`src/rtl/guess_game_n.sv`:
```
// guess_game_n
// -----------------------------------------------------------------------------
// Parametrised number-guessing game for a board top level.
//
// While the round is idle (S_GEN) the secret free-runs, one count per clock.
// The first rising edge of the enter button freezes the secret and starts a
// one-cycle compare (S_CHECK). The compare latches exactly one of the
// over/under/equal flags and uses up one try. The round then goes to one of
// three states:
//   - S_WIN  on a correct guess; the score increments and saturates.
//   - S_LOSE when the last try was just used without a match.
//   - S_WAIT otherwise, waiting for the next guess.
// restart begins a new round from any state and keeps the secret and score.
//
// Parameters:
//   WIDTH     - bit width of guess and secret
//   MAX_TRIES - guesses allowed per round (1 .. 2^TRIES_W-1)
//   TRIES_W   - width of the tries counter
//   SCORE_W   - width of the saturating score counter
//
// Ports:
//   clk      in   system clock, all state on the rising edge
//   reset    in   asynchronous active-low reset
//   enter    in   guess button (level), edge-detected internally
//   restart  in   new-round request (level), sampled every cycle
//   guess    in   player guess [WIDTH]
//   dp_over  out  latched: last checked guess > secret
//   dp_under out  latched: last checked guess < secret
//   dp_equal out  latched: last checked guess == secret
//   actual   out  current secret [WIDTH]
//   dp_tries out  guesses remaining this round [TRIES_W]
//   win      out  high while in S_WIN
//   lose     out  high while in S_LOSE
//   score    out  rounds won since reset [SCORE_W]
// -----------------------------------------------------------------------------
module guess_game_n #(
    parameter int WIDTH     = 8,
    parameter int MAX_TRIES = 7,
    parameter int TRIES_W   = 4,
    parameter int SCORE_W   = 8
) (
    input  logic               clk,
    input  logic               reset,
    input  logic               enter,
    input  logic               restart,
    input  logic [WIDTH-1:0]   guess,
    output logic               dp_over,
    output logic               dp_under,
    output logic               dp_equal,
    output logic [WIDTH-1:0]   actual,
    output logic [TRIES_W-1:0] dp_tries,
    output logic               win,
    output logic               lose,
    output logic [SCORE_W-1:0] score
);

    typedef enum logic [2:0] {
        S_GEN,
        S_CHECK,
        S_WAIT,
        S_WIN,
        S_LOSE
    } state_t;

    localparam logic [TRIES_W-1:0] TRIES_INIT = TRIES_W'(MAX_TRIES);
    localparam logic [TRIES_W-1:0] TRIES_LAST = TRIES_W'(1);
    localparam logic [SCORE_W-1:0] SCORE_MAX  = {SCORE_W{1'b1}};

    state_t state;
    logic   enter_q;
    logic   enter_pulse;
    logic   is_over;
    logic   is_under;
    logic   is_equal;

    // A held button gives one pulse: high only on the cycle enter rises.
    assign enter_pulse = enter & ~enter_q;

    // Unsigned compares against the current (frozen) secret.
    assign is_over  = (guess > actual);
    assign is_under = (guess < actual);
    assign is_equal = (guess == actual);

    // Control FSM and all registered outputs.
    // Restart has priority over every other transition. It drops any enter
    // pulse seen in the same cycle, but enter_q still tracks the button, so
    // a held button does not fire a second time once restart is released.
    // The lose decision uses the tries value from before the decrement: a
    // miss with one try left ends the round.
    always_ff @(posedge clk or negedge reset) begin
        if (!reset) begin
            state    <= S_GEN;
            enter_q  <= 1'b0;
            actual   <= '0;
            dp_tries <= TRIES_INIT;
            dp_over  <= 1'b0;
            dp_under <= 1'b0;
            dp_equal <= 1'b0;
            win      <= 1'b0;
            lose     <= 1'b0;
            score    <= '0;
        end else begin
            enter_q <= enter;
            if (restart) begin
                state    <= S_GEN;
                dp_tries <= TRIES_INIT;
                dp_over  <= 1'b0;
                dp_under <= 1'b0;
                dp_equal <= 1'b0;
                win      <= 1'b0;
                lose     <= 1'b0;
            end else begin
                case (state)
                    S_GEN: begin
                        actual <= actual + 1'b1;
                        if (enter_pulse) begin
                            state <= S_CHECK;
                        end
                    end
                    S_CHECK: begin
                        dp_over  <= is_over;
                        dp_under <= is_under;
                        dp_equal <= is_equal;
                        dp_tries <= dp_tries - 1'b1;
                        if (is_equal) begin
                            state <= S_WIN;
                            win   <= 1'b1;
                            if (score != SCORE_MAX) begin
                                score <= score + 1'b1;
                            end
                        end else if (dp_tries == TRIES_LAST) begin
                            state <= S_LOSE;
                            lose  <= 1'b1;
                        end else begin
                            state <= S_WAIT;
                        end
                    end
                    S_WAIT: begin
                        if (enter_pulse) begin
                            state <= S_CHECK;
                        end
                    end
                    S_WIN, S_LOSE: begin
                        state <= state;
                    end
                    default: begin
                        state <= S_GEN;
                    end
                endcase
            end
        end
    end

endmodule

```
`config.mk`:
```
export PLATFORM = ihp-sg13g2
export DESIGN_NAME = guess_game_n
export DESIGN_NICKNAME = d
export VERILOG_FILES = /design/src/rtl/guess_game_n.sv
export SDC_FILE = /design/constraint.sdc
export NUM_CORES = 1
export LEC_CHECK = 0
export ABC_AREA = 1
export BUFFER_PORTS_ARGS = -buffer_cell sg13g2_buf_2
export CAP_MARGIN = 20
export CORE_MARGIN = 22
export CORE_UTILIZATION = 58
export DETAILED_ROUTE_END_ITERATION = 10
export GPL_ROUTABILITY_DRIVEN = 0
export GPL_TIMING_DRIVEN = 1
export MAX_ROUTING_LAYER = Metal4
export PLACE_DENSITY = 0.89
export SETUP_SLACK_MARGIN = 0.3
export SYNTH_ARGS = -nofsm -noshare
export SYNTH_HDL_FRONTEND = slang
export SYNTH_SLANG_ARGS = --single-unit
```
`constraint.sdc`:
```
create_clock -name clk -period 3.3 [get_ports clk]
set_clock_uncertainty 0.2 [all_clocks]
set_input_delay 0.66 -clock clk [delete_from_list [all_inputs] [get_ports clk]]
set_output_delay 0.66 -clock clk [all_outputs]
set_load 0.005 [all_outputs]
```
==> impl_metrics.env, run 1 <==
export IMPL_power_density_nw_per_um2=281
export IMPL_critPathRequiredTime_ps=3210
export IMPL_grt_max_degree=9
export IMPL_cts_hold_buf=0
export IMPL_maxSlewViolCount=0
export IMPL_tap_cells=0
export IMPL_antenna_left=0
export IMPL_drtIter0Drc=110
export IMPL_die_h_um=113
export IMPL_fin_setup_tns_ps=0
export IMPL_cts_buffers=9
export IMPL_status="completed"
export IMPL_io_buffers=36
export IMPL_clk_latency_ps=230
export IMPL_synth_area_leaders="dfrbpq_1 (52%), nand2_1 (14%), xnor2_1 (5.3%), nand3_1 (4.0%), o21ai_1 (4.0%)"
export IMPL_grt_overflow=0
export IMPL_internal_power_uw=682
export IMPL_dieArea_um2=12700
export IMPL_wl_per_cell_um=22.6
export IMPL_worstMarginPinSlew_ps=330
export IMPL_syn_instance_count=180
export IMPL_p_comb_share_pct=19.2
export IMPL_syn_area_um2=2720
export IMPL_path_clk_slew_ps=50
export IMPL_grt_pass1_wl_mm=8.60
export IMPL_synth_avg_cell_area_um2=15.1
export IMPL_power_frac_seq_pct=65.6
export IMPL_r2r_start="actual[7]"
export IMPL_vdd_drop_max_v=0.00311
export IMPL_crit_arrival_ps=1640
export IMPL_core_area_um2=4380
export IMPL_cts_setup_buffers=0
export IMPL_drt_wl_total_mm=5.23
export IMPL_finalCritPeriodShare_pct=52.3
export IMPL_layout_setup_ws_ps=1570
export IMPL_ys_seq_area_share_pct=52.2
export IMPL_reg2reg_depth=9
export IMPL_synth_top_cell_by_area="dfrbpq_1"
export IMPL_dr_pass1_iters=4
export IMPL_dpl_hpwl_mm=4.23
export IMPL_ys_ff_latch=29
export IMPL_first_global_vias=1357
export IMPL_p_clk_share_pct=15.2
export IMPL_min_period_ps=1730
export IMPL_rsz0062_at_grt="no"
export IMPL_initial_utilization_pct=62.2
export IMPL_ios=37
export IMPL_syn_to_final_growth_pct=16.6
export IMPL_yosysMostFrequentCell="nand2_1"
export IMPL_power_switching_uw=209
export IMPL_crit_path_start_kind="input pin"
export IMPL_synth_warnings=1
export IMPL_cts_resized=0
export IMPL_drcViolationCount=0
export IMPL_hold_class="reg2reg"
export IMPL_max_cap_violations=0
export IMPL_fmaxAchievable_ghz=0.579
export IMPL_cp_max_fo=8
export IMPL_synth_distinct_cells=23
export IMPL_end_kind="flip-flop"
export IMPL_fillers=213
export IMPL_path_class="in2reg"
export IMPL_nets=243
export IMPL_cts_buffer_depth=2
export IMPL_rows=17
export IMPL_hold_viol_final=0
export IMPL_setup_viol=0
export IMPL_drive_above_1_share_pct=23.7
export IMPL_htreeDepth=3
export IMPL_cts_tree="built"
export IMPL_max_slew_margin_pct=86.8
export IMPL_p_sw_share_pct=23.5
export IMPL_cts_root_buf="buf_2"
export IMPL_antenna_found_initial=0
export IMPL_drv_fanout=0
export IMPL_synth_main_ff_cell="dfrbpq_1"
export IMPL_synth_common_cells="nand2_1 (51), dfrbpq_1 (29), inv_1 (19)"
export IMPL_track_usage_pct=8.79
export IMPL_synth_top_area_share_pct=52.2
export IMPL_post_place_ws_ps=1350
export IMPL_syn_nets=192
export IMPL_vias=1352
export IMPL_n_antenna_cell=0
export IMPL_fp_dieW_um=113
export IMPL_vias_per_cell=5.83
export IMPL_reg2reg_to="score[1]"
export IMPL_endpoint="score[1]"
export IMPL_crit_start="guess[7]"
export IMPL_cts_sinks=29
export IMPL_r2r_setup_slack_ps=1790
export IMPL_leakagePower_uw=0.0904
cells by family after synthesis:
family                 share of synthesized area (%)
AND/OR/NAND/NOR                                 29.0
buffers and inverters                           4.66
AO/OA/AOI/OAI                                   7.19
XOR/XNOR                                        6.93
flip-flops                                      52.2
layout make-up:
class,count,area [um^2],share of cell area [%]
clock inverters,3,16.3,0.514
flip-flops and latches,29,1420,44.7
clock buffers,9,81.6,2.57
inverters,21,118,3.71
repair buffers,41,363,11.4
multi-input cells,129,1180,37.0
worst max-delay path: stages:
cell	delay, ps
buf_2	60
xnor2_1	80
nand2_1	60
nor2_1	80
nand2_1	110
nor3_2	140
buf_1	180
nand2_2	140
nand2_1	70
nand2_1	50
flip-flops by register name, summed over array words and instances (netlist names):
name,cells
actual,8
dp_tries,4
dp_over,1
dp_equal,1
win,1
enter_q,1
score,8
lose,1
dp_under,1
state,3
per-layer routing:
metal   wire [um]  part of all wire [%]  track usage [%]
Metal5          0                     0                -
Metal4        292                   5.6                0
Metal3       2170                    41             8.79
Metal2       2780                    53             17.6
placed cells by master (no fill, tap or decap), drive strengths merged:
master	Yosys	routed
o21ai	12	12
buf	1	50
a22oi	2	2
nor3	4	4
nor2	13	13
nand4	2	2
a21oi	3	3
nand3	12	12
xor2	3	3
a21o	3	3
dfrbpq	29	29
nor2b	4	4
inv	21	24
nand2b	5	5
xnor2	10	10
nor4	1	1
nand2	54	54
and2	1	1
stage by stage:
stage	utilization (%)	std cells	power, uW	hold slack [ps]	instance area (um^2)
2_1_floorplan	-	180	685	76.6	2720
3_3_place_gp	70.3	220	752	78.1	3080
3_5_place_dp	70.3	220	764	86.7	3080
4_1_cts	72.5	232	898	102	3180
5_1_grt	72.5	232	940	121	3180
6_report	72.5	232	892	98.4	3180
power by group through the flow:
stage | logic (uW) | registers [uW] | clock network [uW]
detailed placement | 172 | 593 | 0
floorplan | 99.6 | 585 | 0
global placement | 165 | 587 | 0
CTS | 173 | 585 | 140
finish | 172 | 585 | 135
global route | 196 | 591 | 153
how the worst min path moves through the flow:
stage	startpoint	to	slack, ps	cells past startpoint
2_1_floorplan	lose	lose	80	2
3_3_place_gp	lose	lose	80	2
3_5_place_dp	dp_under	dp_under	90	2
4_1_cts	dp_under	dp_under	100	2
5_1_grt	lose	lose	120	2
6_report	lose	lose	100	2
Note: power is estimated with default switching activity, not from simulation.
==> run 2: changes to the inputs <==
--- a/config.mk
+++ b/config.mk
@@ -9,12 +9,12 @@
 export BUFFER_PORTS_ARGS = -buffer_cell sg13g2_buf_2
 export CAP_MARGIN = 20
 export CORE_MARGIN = 22
-export CORE_UTILIZATION = 58
+export CORE_UTILIZATION = 54
 export DETAILED_ROUTE_END_ITERATION = 10
 export GPL_ROUTABILITY_DRIVEN = 0
 export GPL_TIMING_DRIVEN = 1
 export MAX_ROUTING_LAYER = Metal4
-export PLACE_DENSITY = 0.89
+export PLACE_DENSITY = 0.84
 export SETUP_SLACK_MARGIN = 0.3
 export SYNTH_ARGS = -nofsm -noshare
 export SYNTH_HDL_FRONTEND = slang
==> constraint.sdc (replaced) <==
create_clock -name clk -period 1.7 [get_ports clk]
set_clock_uncertainty 0.2 [all_clocks]
set_input_delay 0.34 -clock clk [delete_from_list [all_inputs] [get_ports clk]]
set_output_delay 0.34 -clock clk [all_outputs]
set_load 0.005 [all_outputs]
==> run 2 against run 1 <==
Effect of this change:
- utilization shrank 1.7 points
- clock-buffer cell count unchanged
- worst setup slack lost 1200 ps
- final cell count grew 6.5%
- sequential power increased by 97%
- sequential cell count is the same
- worst hold slack worse by 19 ps
- die area is 4.5% higher
- highest routed layer unchanged
==> impl_metrics.env, run 2 (synthesis gave the netlist of run 1 again) <==
export IMPL_max_cap_violations=0
export IMPL_fp_dieW_um=115
export IMPL_drt_wl_total_mm=5.35
export IMPL_setup_viol=0
export IMPL_drv_fanout=0
export IMPL_rsz0062_at_grt="no"
export IMPL_metal3_usage_pct=8.79
export IMPL_cts_sinks=29
export IMPL_cts_buffers=9
export IMPL_reg2reg_to="score[4]"
export IMPL_cp_depth=8
export IMPL_clk_latency_ps=210
export IMPL_drcViolationCount=0
export IMPL_initial_utilization_pct=56.7
export IMPL_busiest_layer="Metal2"
export IMPL_grt_use_metal4_pct=0
export IMPL_use_metal2_pct=15.1
export IMPL_maxSlewViolCount=0
export IMPL_power_density_nw_per_um2=553
export IMPL_dieArea_um2=13200
export IMPL_path_class="reg2reg"
export IMPL_path_clk_slew_ps=40
export IMPL_antenna_left=0
export IMPL_drive_above_1_share_pct=28.7
export IMPL_nets=258
export IMPL_worstMarginPinSlew_ps=219
export IMPL_hold_class="in2reg"
export IMPL_grt_pass1_wl_mm=8.01
export IMPL_cts_tree="built"
export IMPL_slowest_delay_ps=220
export IMPL_final_area_um2=3400
export IMPL_leakagePower_uw=0.105
export IMPL_crit_top_cell="nand2_1"
export IMPL_grt_max_degree=9
export IMPL_fillers=240
export IMPL_antenna_found_initial=0
export IMPL_crit_path_start_kind="flip-flop"
export IMPL_fin_setup_tns_ps=0
export IMPL_reg_top3="actual (8), score (8), dp_tries (4)"
export IMPL_track_usage_pct=8.06
export IMPL_ios=37
export IMPL_htreeDepth=3
export IMPL_min_period_ps=1370
export IMPL_tap_cells=0
export IMPL_dpl_hpwl_mm=3.86
export IMPL_crit_start="actual[7]"
export IMPL_vias=1356
export IMPL_max_slew_margin_pct=91.3
export IMPL_post_route_util_pct=70.8
export IMPL_vias_per_cell=5.49
export IMPL_slowest_stage="dfrbpq_2"
export IMPL_dr_pass1_iters=4
export IMPL_die_h_um=115
export IMPL_syn_to_final_growth_pct=24.8
export IMPL_path_cells="xnor2_1 -> nand2_1 -> nor2_2 -> nand2_2 -> nor3_2 -> nand2_2 -> nand2_1 -> nand2_1"
export IMPL_n_antenna_cell=0
export IMPL_finalCritPeriodShare_pct=80.8
export IMPL_cts_buffer_depth=2
export IMPL_status="completed"
export IMPL_cp_max_fo=7
export IMPL_r2r_setup_slack_ps=330
export IMPL_cp_num_buf_inv=0
export IMPL_rows=18
export IMPL_core_area_um2=4800
export IMPL_placed_cell_area_um2=3080
export IMPL_layout_commonest_cell="nand2_1"
export IMPL_cts_root_buf="buf_4"
export IMPL_r2r_start="actual[7]"
export IMPL_critPathRequiredTime_ps=1600
export IMPL_io_buffers=36
export IMPL_vdd_drop_max_v=0.0107
export IMPL_crit_arrival_ps=1270
export IMPL_mostFrequentLayoutCells="nand2_1 (47), buf_2 (37), dfrbpq_1 (23)"
export IMPL_endpoint="score[4]"
export IMPL_fmaxAchievable_ghz=0.728
export IMPL_grt_overflow=0
export IMPL_hold_viol_final=0
export IMPL_first_global_vias=1319
export IMPL_drtIter0Drc=115
export IMPL_end_kind="flip-flop"
export IMPL_reg2reg_depth=8
export IMPL_crit_family="simple AND/OR/NAND/NOR gates"
export IMPL_wl_per_cell_um=21.7
-- run 2: cell types whose count changed in the layout (fill, tap and decap cells not counted), moves of 4 or more --
cell,delta
nand2_1,-4
buf_4,+9
buf_2,-8
dfrbpq_1,-6
buf_1,+12
nand2_2,+4
dfrbpq_2,+6
-- run 2: metal layers --
metal   up-vias  wire length [um]
Metal1      730                 -
Metal2      596              2910
Metal3       30              2280
Metal4        0               163
Metal5        -                 0
-- run 2: report_power, final --
group          internal (uW)  total [uW]  switching, uW
Combinational            168         366            198
Sequential              1080        1150           72.6
Clock                    198         362            163
-- run 2: final cells by class --
| type | count | area (um^2) | share of cell area (%) |
|---|---|---|---|
| Sequential cell | 29 | 1430 | 42.1 |
| Multi-Input combinational cell | 129 | 1200 | 35.3 |
| Timing Repair Buffer | 56 | 499 | 14.7 |
| Clock buffer | 9 | 131 | 3.84 |
| Inverter | 21 | 120 | 3.52 |
| Clock inverter | 3 | 16.3 | 0.481 |
-- run 2: what timing repair did --
| item | in CTS | in global routing |
|---|---|---|
| hold buffers | 0 | 1 |
| setup buffers | 0 | 13 |
| resized for setup | 1 | 16 |
| hold endpoints to repair | 0 | 1 |
| pin swaps | 0 | 7 |
| endpoints found under the setup margin | 8 | 10 |
-- run 2: worst min path at each step --
stage / endpoint / start / cells after the start
after floorplan: lose / lose / 2
after global placement: lose / lose / 2
after detailed placement: lose / lose / 2
after CTS: enter_q / enter / 1
after global routing: dp_tries[2] / restart / 2
final: dp_tries[2] / restart / 2
-- run 2: metrics by stage --
stage	setup slack (ps)	hold WS [ps]	total power, uW	instances
after global routing	221	53.7	1980	247
after global placement	202	79.1	1470	221
after CTS	301	13.5	1840	233
after detailed placement	125	80.9	1480	221
after floorplan	401	76.6	1330	180
final	327	79.8	1880	247
-- run 2: worst reg2reg max path: cells and delay by family, from the launching register on --
family	cells	stage delay [ps]
xor+xnor	1	100
flops	1	220
simple gates	7	740
==> run 3: changes to the inputs <==
==> constraint.sdc (replaced) <==
create_clock -name clk -period 1.4 [get_ports clk]
set_clock_uncertainty 0.2 [all_clocks]
set_input_delay 0.28 -clock clk [delete_from_list [all_inputs] [get_ports clk]]
set_output_delay 0.28 -clock clk [all_outputs]
set_load 0.005 [all_outputs]
==> run 3 against run 2 <==
Effect of this change:
- critical path depth increased by 1
- utilization is 11 points higher
- total power grew 41%
- worst hold slack better by 1.5 ps
- maximum frequency is 3.6% higher
- non-clock buffer count rose by 34
==> impl_metrics.env, run 3 (synthesis gave the netlist of run 1 again) <==
export IMPL_fmaxAchievable_ghz=0.754
export IMPL_drv_fanout=0
export IMPL_rsz0062_at_grt="yes"
export IMPL_syn_to_final_growth_pct=44.8
export IMPL_critPathRequiredTime_ps=1300
export IMPL_p_sw_share_pct=25.4
export IMPL_die_h_um=115
export IMPL_min_period_ps=1330
export IMPL_cts_tree="built"
export IMPL_drt_wl_total_mm=6.73
export IMPL_antenna_left=0
export IMPL_final_area_um2=3940
export IMPL_max_cap_violations=0
export IMPL_ios=37
export IMPL_setup_viol=0
export IMPL_io_buffers=36
export IMPL_path_clk_slew_ps=40
export IMPL_vdd_drop_max_v=0.00999
export IMPL_p_comb_share_pct=28.8
export IMPL_antenna_found_initial=0
export IMPL_dpl_hpwl_mm=4.03
export IMPL_leakagePower_uw=0.0867
export IMPL_crit_arrival_ps=1220
export IMPL_status="completed"
export IMPL_finalCritPeriodShare_pct=94.7
export IMPL_first_global_vias=1546
export IMPL_fillers=182
export IMPL_path_class="reg2reg"
export IMPL_crit_path_start_kind="flip-flop"
export IMPL_rows=18
export IMPL_grt_pass1_wl_mm=9.35
export IMPL_endpoint="score[6]"
export IMPL_reg2reg_depth=9
export IMPL_core_area_um2=4800
export IMPL_p_clk_share_pct=18.3
export IMPL_htreeDepth=3
export IMPL_drcViolationCount=0
export IMPL_placed_cell_area_um2=3170
export IMPL_vias_per_cell=5.64
export IMPL_mostFrequentLayoutCells="buf_2 (47), buf_1 (39), nand2_1 (28)"
export IMPL_internal_power_uw=1970
export IMPL_vias=1606
export IMPL_holdWs_ps=81.3
export IMPL_layout_setup_ws_ps=73.8
export IMPL_grt_max_degree=9
export IMPL_cts_root_buf="buf_4"
export IMPL_maxSlewViolCount=0
export IMPL_hold_class="in2reg"
export IMPL_hold_viol_final=0
export IMPL_fp_dieW_um=115
export IMPL_drive_above_1_share_pct=44.9
export IMPL_end_kind="flip-flop"
export IMPL_crit_start="actual[7]"
export IMPL_layout_commonest_cell="buf_2"
export IMPL_power_density_nw_per_um2=670
export IMPL_clk_latency_ps=220
export IMPL_cp_max_fo=4
export IMPL_dieArea_um2=13200
export IMPL_nets=292
export IMPL_reg2reg_to="score[6]"
export IMPL_r2r_setup_slack_ps=70
export IMPL_power_switching_uw=670
export IMPL_post_place_ws_ps=-0.434
export IMPL_worstMarginPinSlew_ps=259
export IMPL_power_frac_seq_pct=52.8
export IMPL_initial_utilization_pct=56.7
export IMPL_reg_top3="actual (8), score (8), dp_tries (4)"
export IMPL_dr_pass1_iters=4
export IMPL_drtIter0Drc=125
export IMPL_tap_cells=0
export IMPL_n_antenna_cell=0
export IMPL_post_route_util_pct=82.1
export IMPL_wl_per_cell_um=23.6
export IMPL_track_usage_pct=9.27
export IMPL_grt_overflow=0
export IMPL_r2r_start="actual[7]"
export IMPL_cts_buffers=9
export IMPL_max_slew_margin_pct=89.7
export IMPL_cts_buffer_depth=2
export IMPL_cts_sinks=29
## run 3: cell count changes in the layout (fill, tap and decap cells not counted), moves of 6 or more
cell / change
buf_2: +10
buf_1: +22
nand2_1: -19
nand2_2: +19
inv_1: -6
dfrbpq_1: -9
dfrbpq_2: +9
## run 3: cell type report
type	count	area, um^2	area share (%)
sequential	29	1450	36.7
multi-input combinational	129	1300	33.0
timing repair buffer	90	844	21.4
inverter	21	172	4.37
clock buffer	13	160	4.05
clock inverter	3	16.3	0.414
## run 3: worst min-delay path by stage
stage             from          end  slack (ps)  depth (start not counted)
2_1_floorplan     lose         lose          80                          2
3_3_place_gp      lose         lose          80                          2
3_5_place_dp      lose         lose          80                          2
4_1_cts        restart         lose          70                          2
5_1_grt        restart  dp_tries[2]          70                          2
6_report       restart         lose          80                          2
## run 3: timing repair
| action | 4_1_cts | 5_1_grt |
|---|---|---|
| gates resized for setup | 30 | 44 |
| pin swaps | 16 | 25 |
| cloned | 0 | 0 |
| hold buffers | 1 | 0 |
| hold endpoints to repair | 1 | 0 |
| setup buffers | 32 | 10 |
| endpoints found under the setup margin | 23 | 35 |
## run 3: routing by layer
layer | part of all wire, % | routed length [um] | track usage, %
Metal2 | 55 | 3670 | 18.3
Metal3 | 39 | 2630 | 9.41
Metal4 | 6.3 | 427 | 0
Metal5 | 0 | 0 | -
## run 3: power groups by stage
stage	sequential [uW]	clock, uW	combinational [uW]
3_3_place_gp	1380	0	422
5_1_grt	1410	527	829
3_5_place_dp	1390	0	433
4_1_cts	1370	487	577
6_report	1390	484	761
2_1_floorplan	1380	0	242
## run 3: per-stage QoR
step	power (uW)	setup TNS [ps]	instances
after floorplan	1630	0	180
after global placement	1800	0	226
after detailed placement	1820	-0.434	226
after CTS	2440	0	275
after global routing	2760	-2.45	285
final	2640	0	285
## run 3: critical path: stages (launching register included)
cell and delay (ps):
dfrbpq_2 200, xnor2_1 100, nand2_2 70, nor2_2 100, nand2_2 80, nor3_2 140
nand2_2 110, buf_2 120, nand2_2 40, nand2_2 40
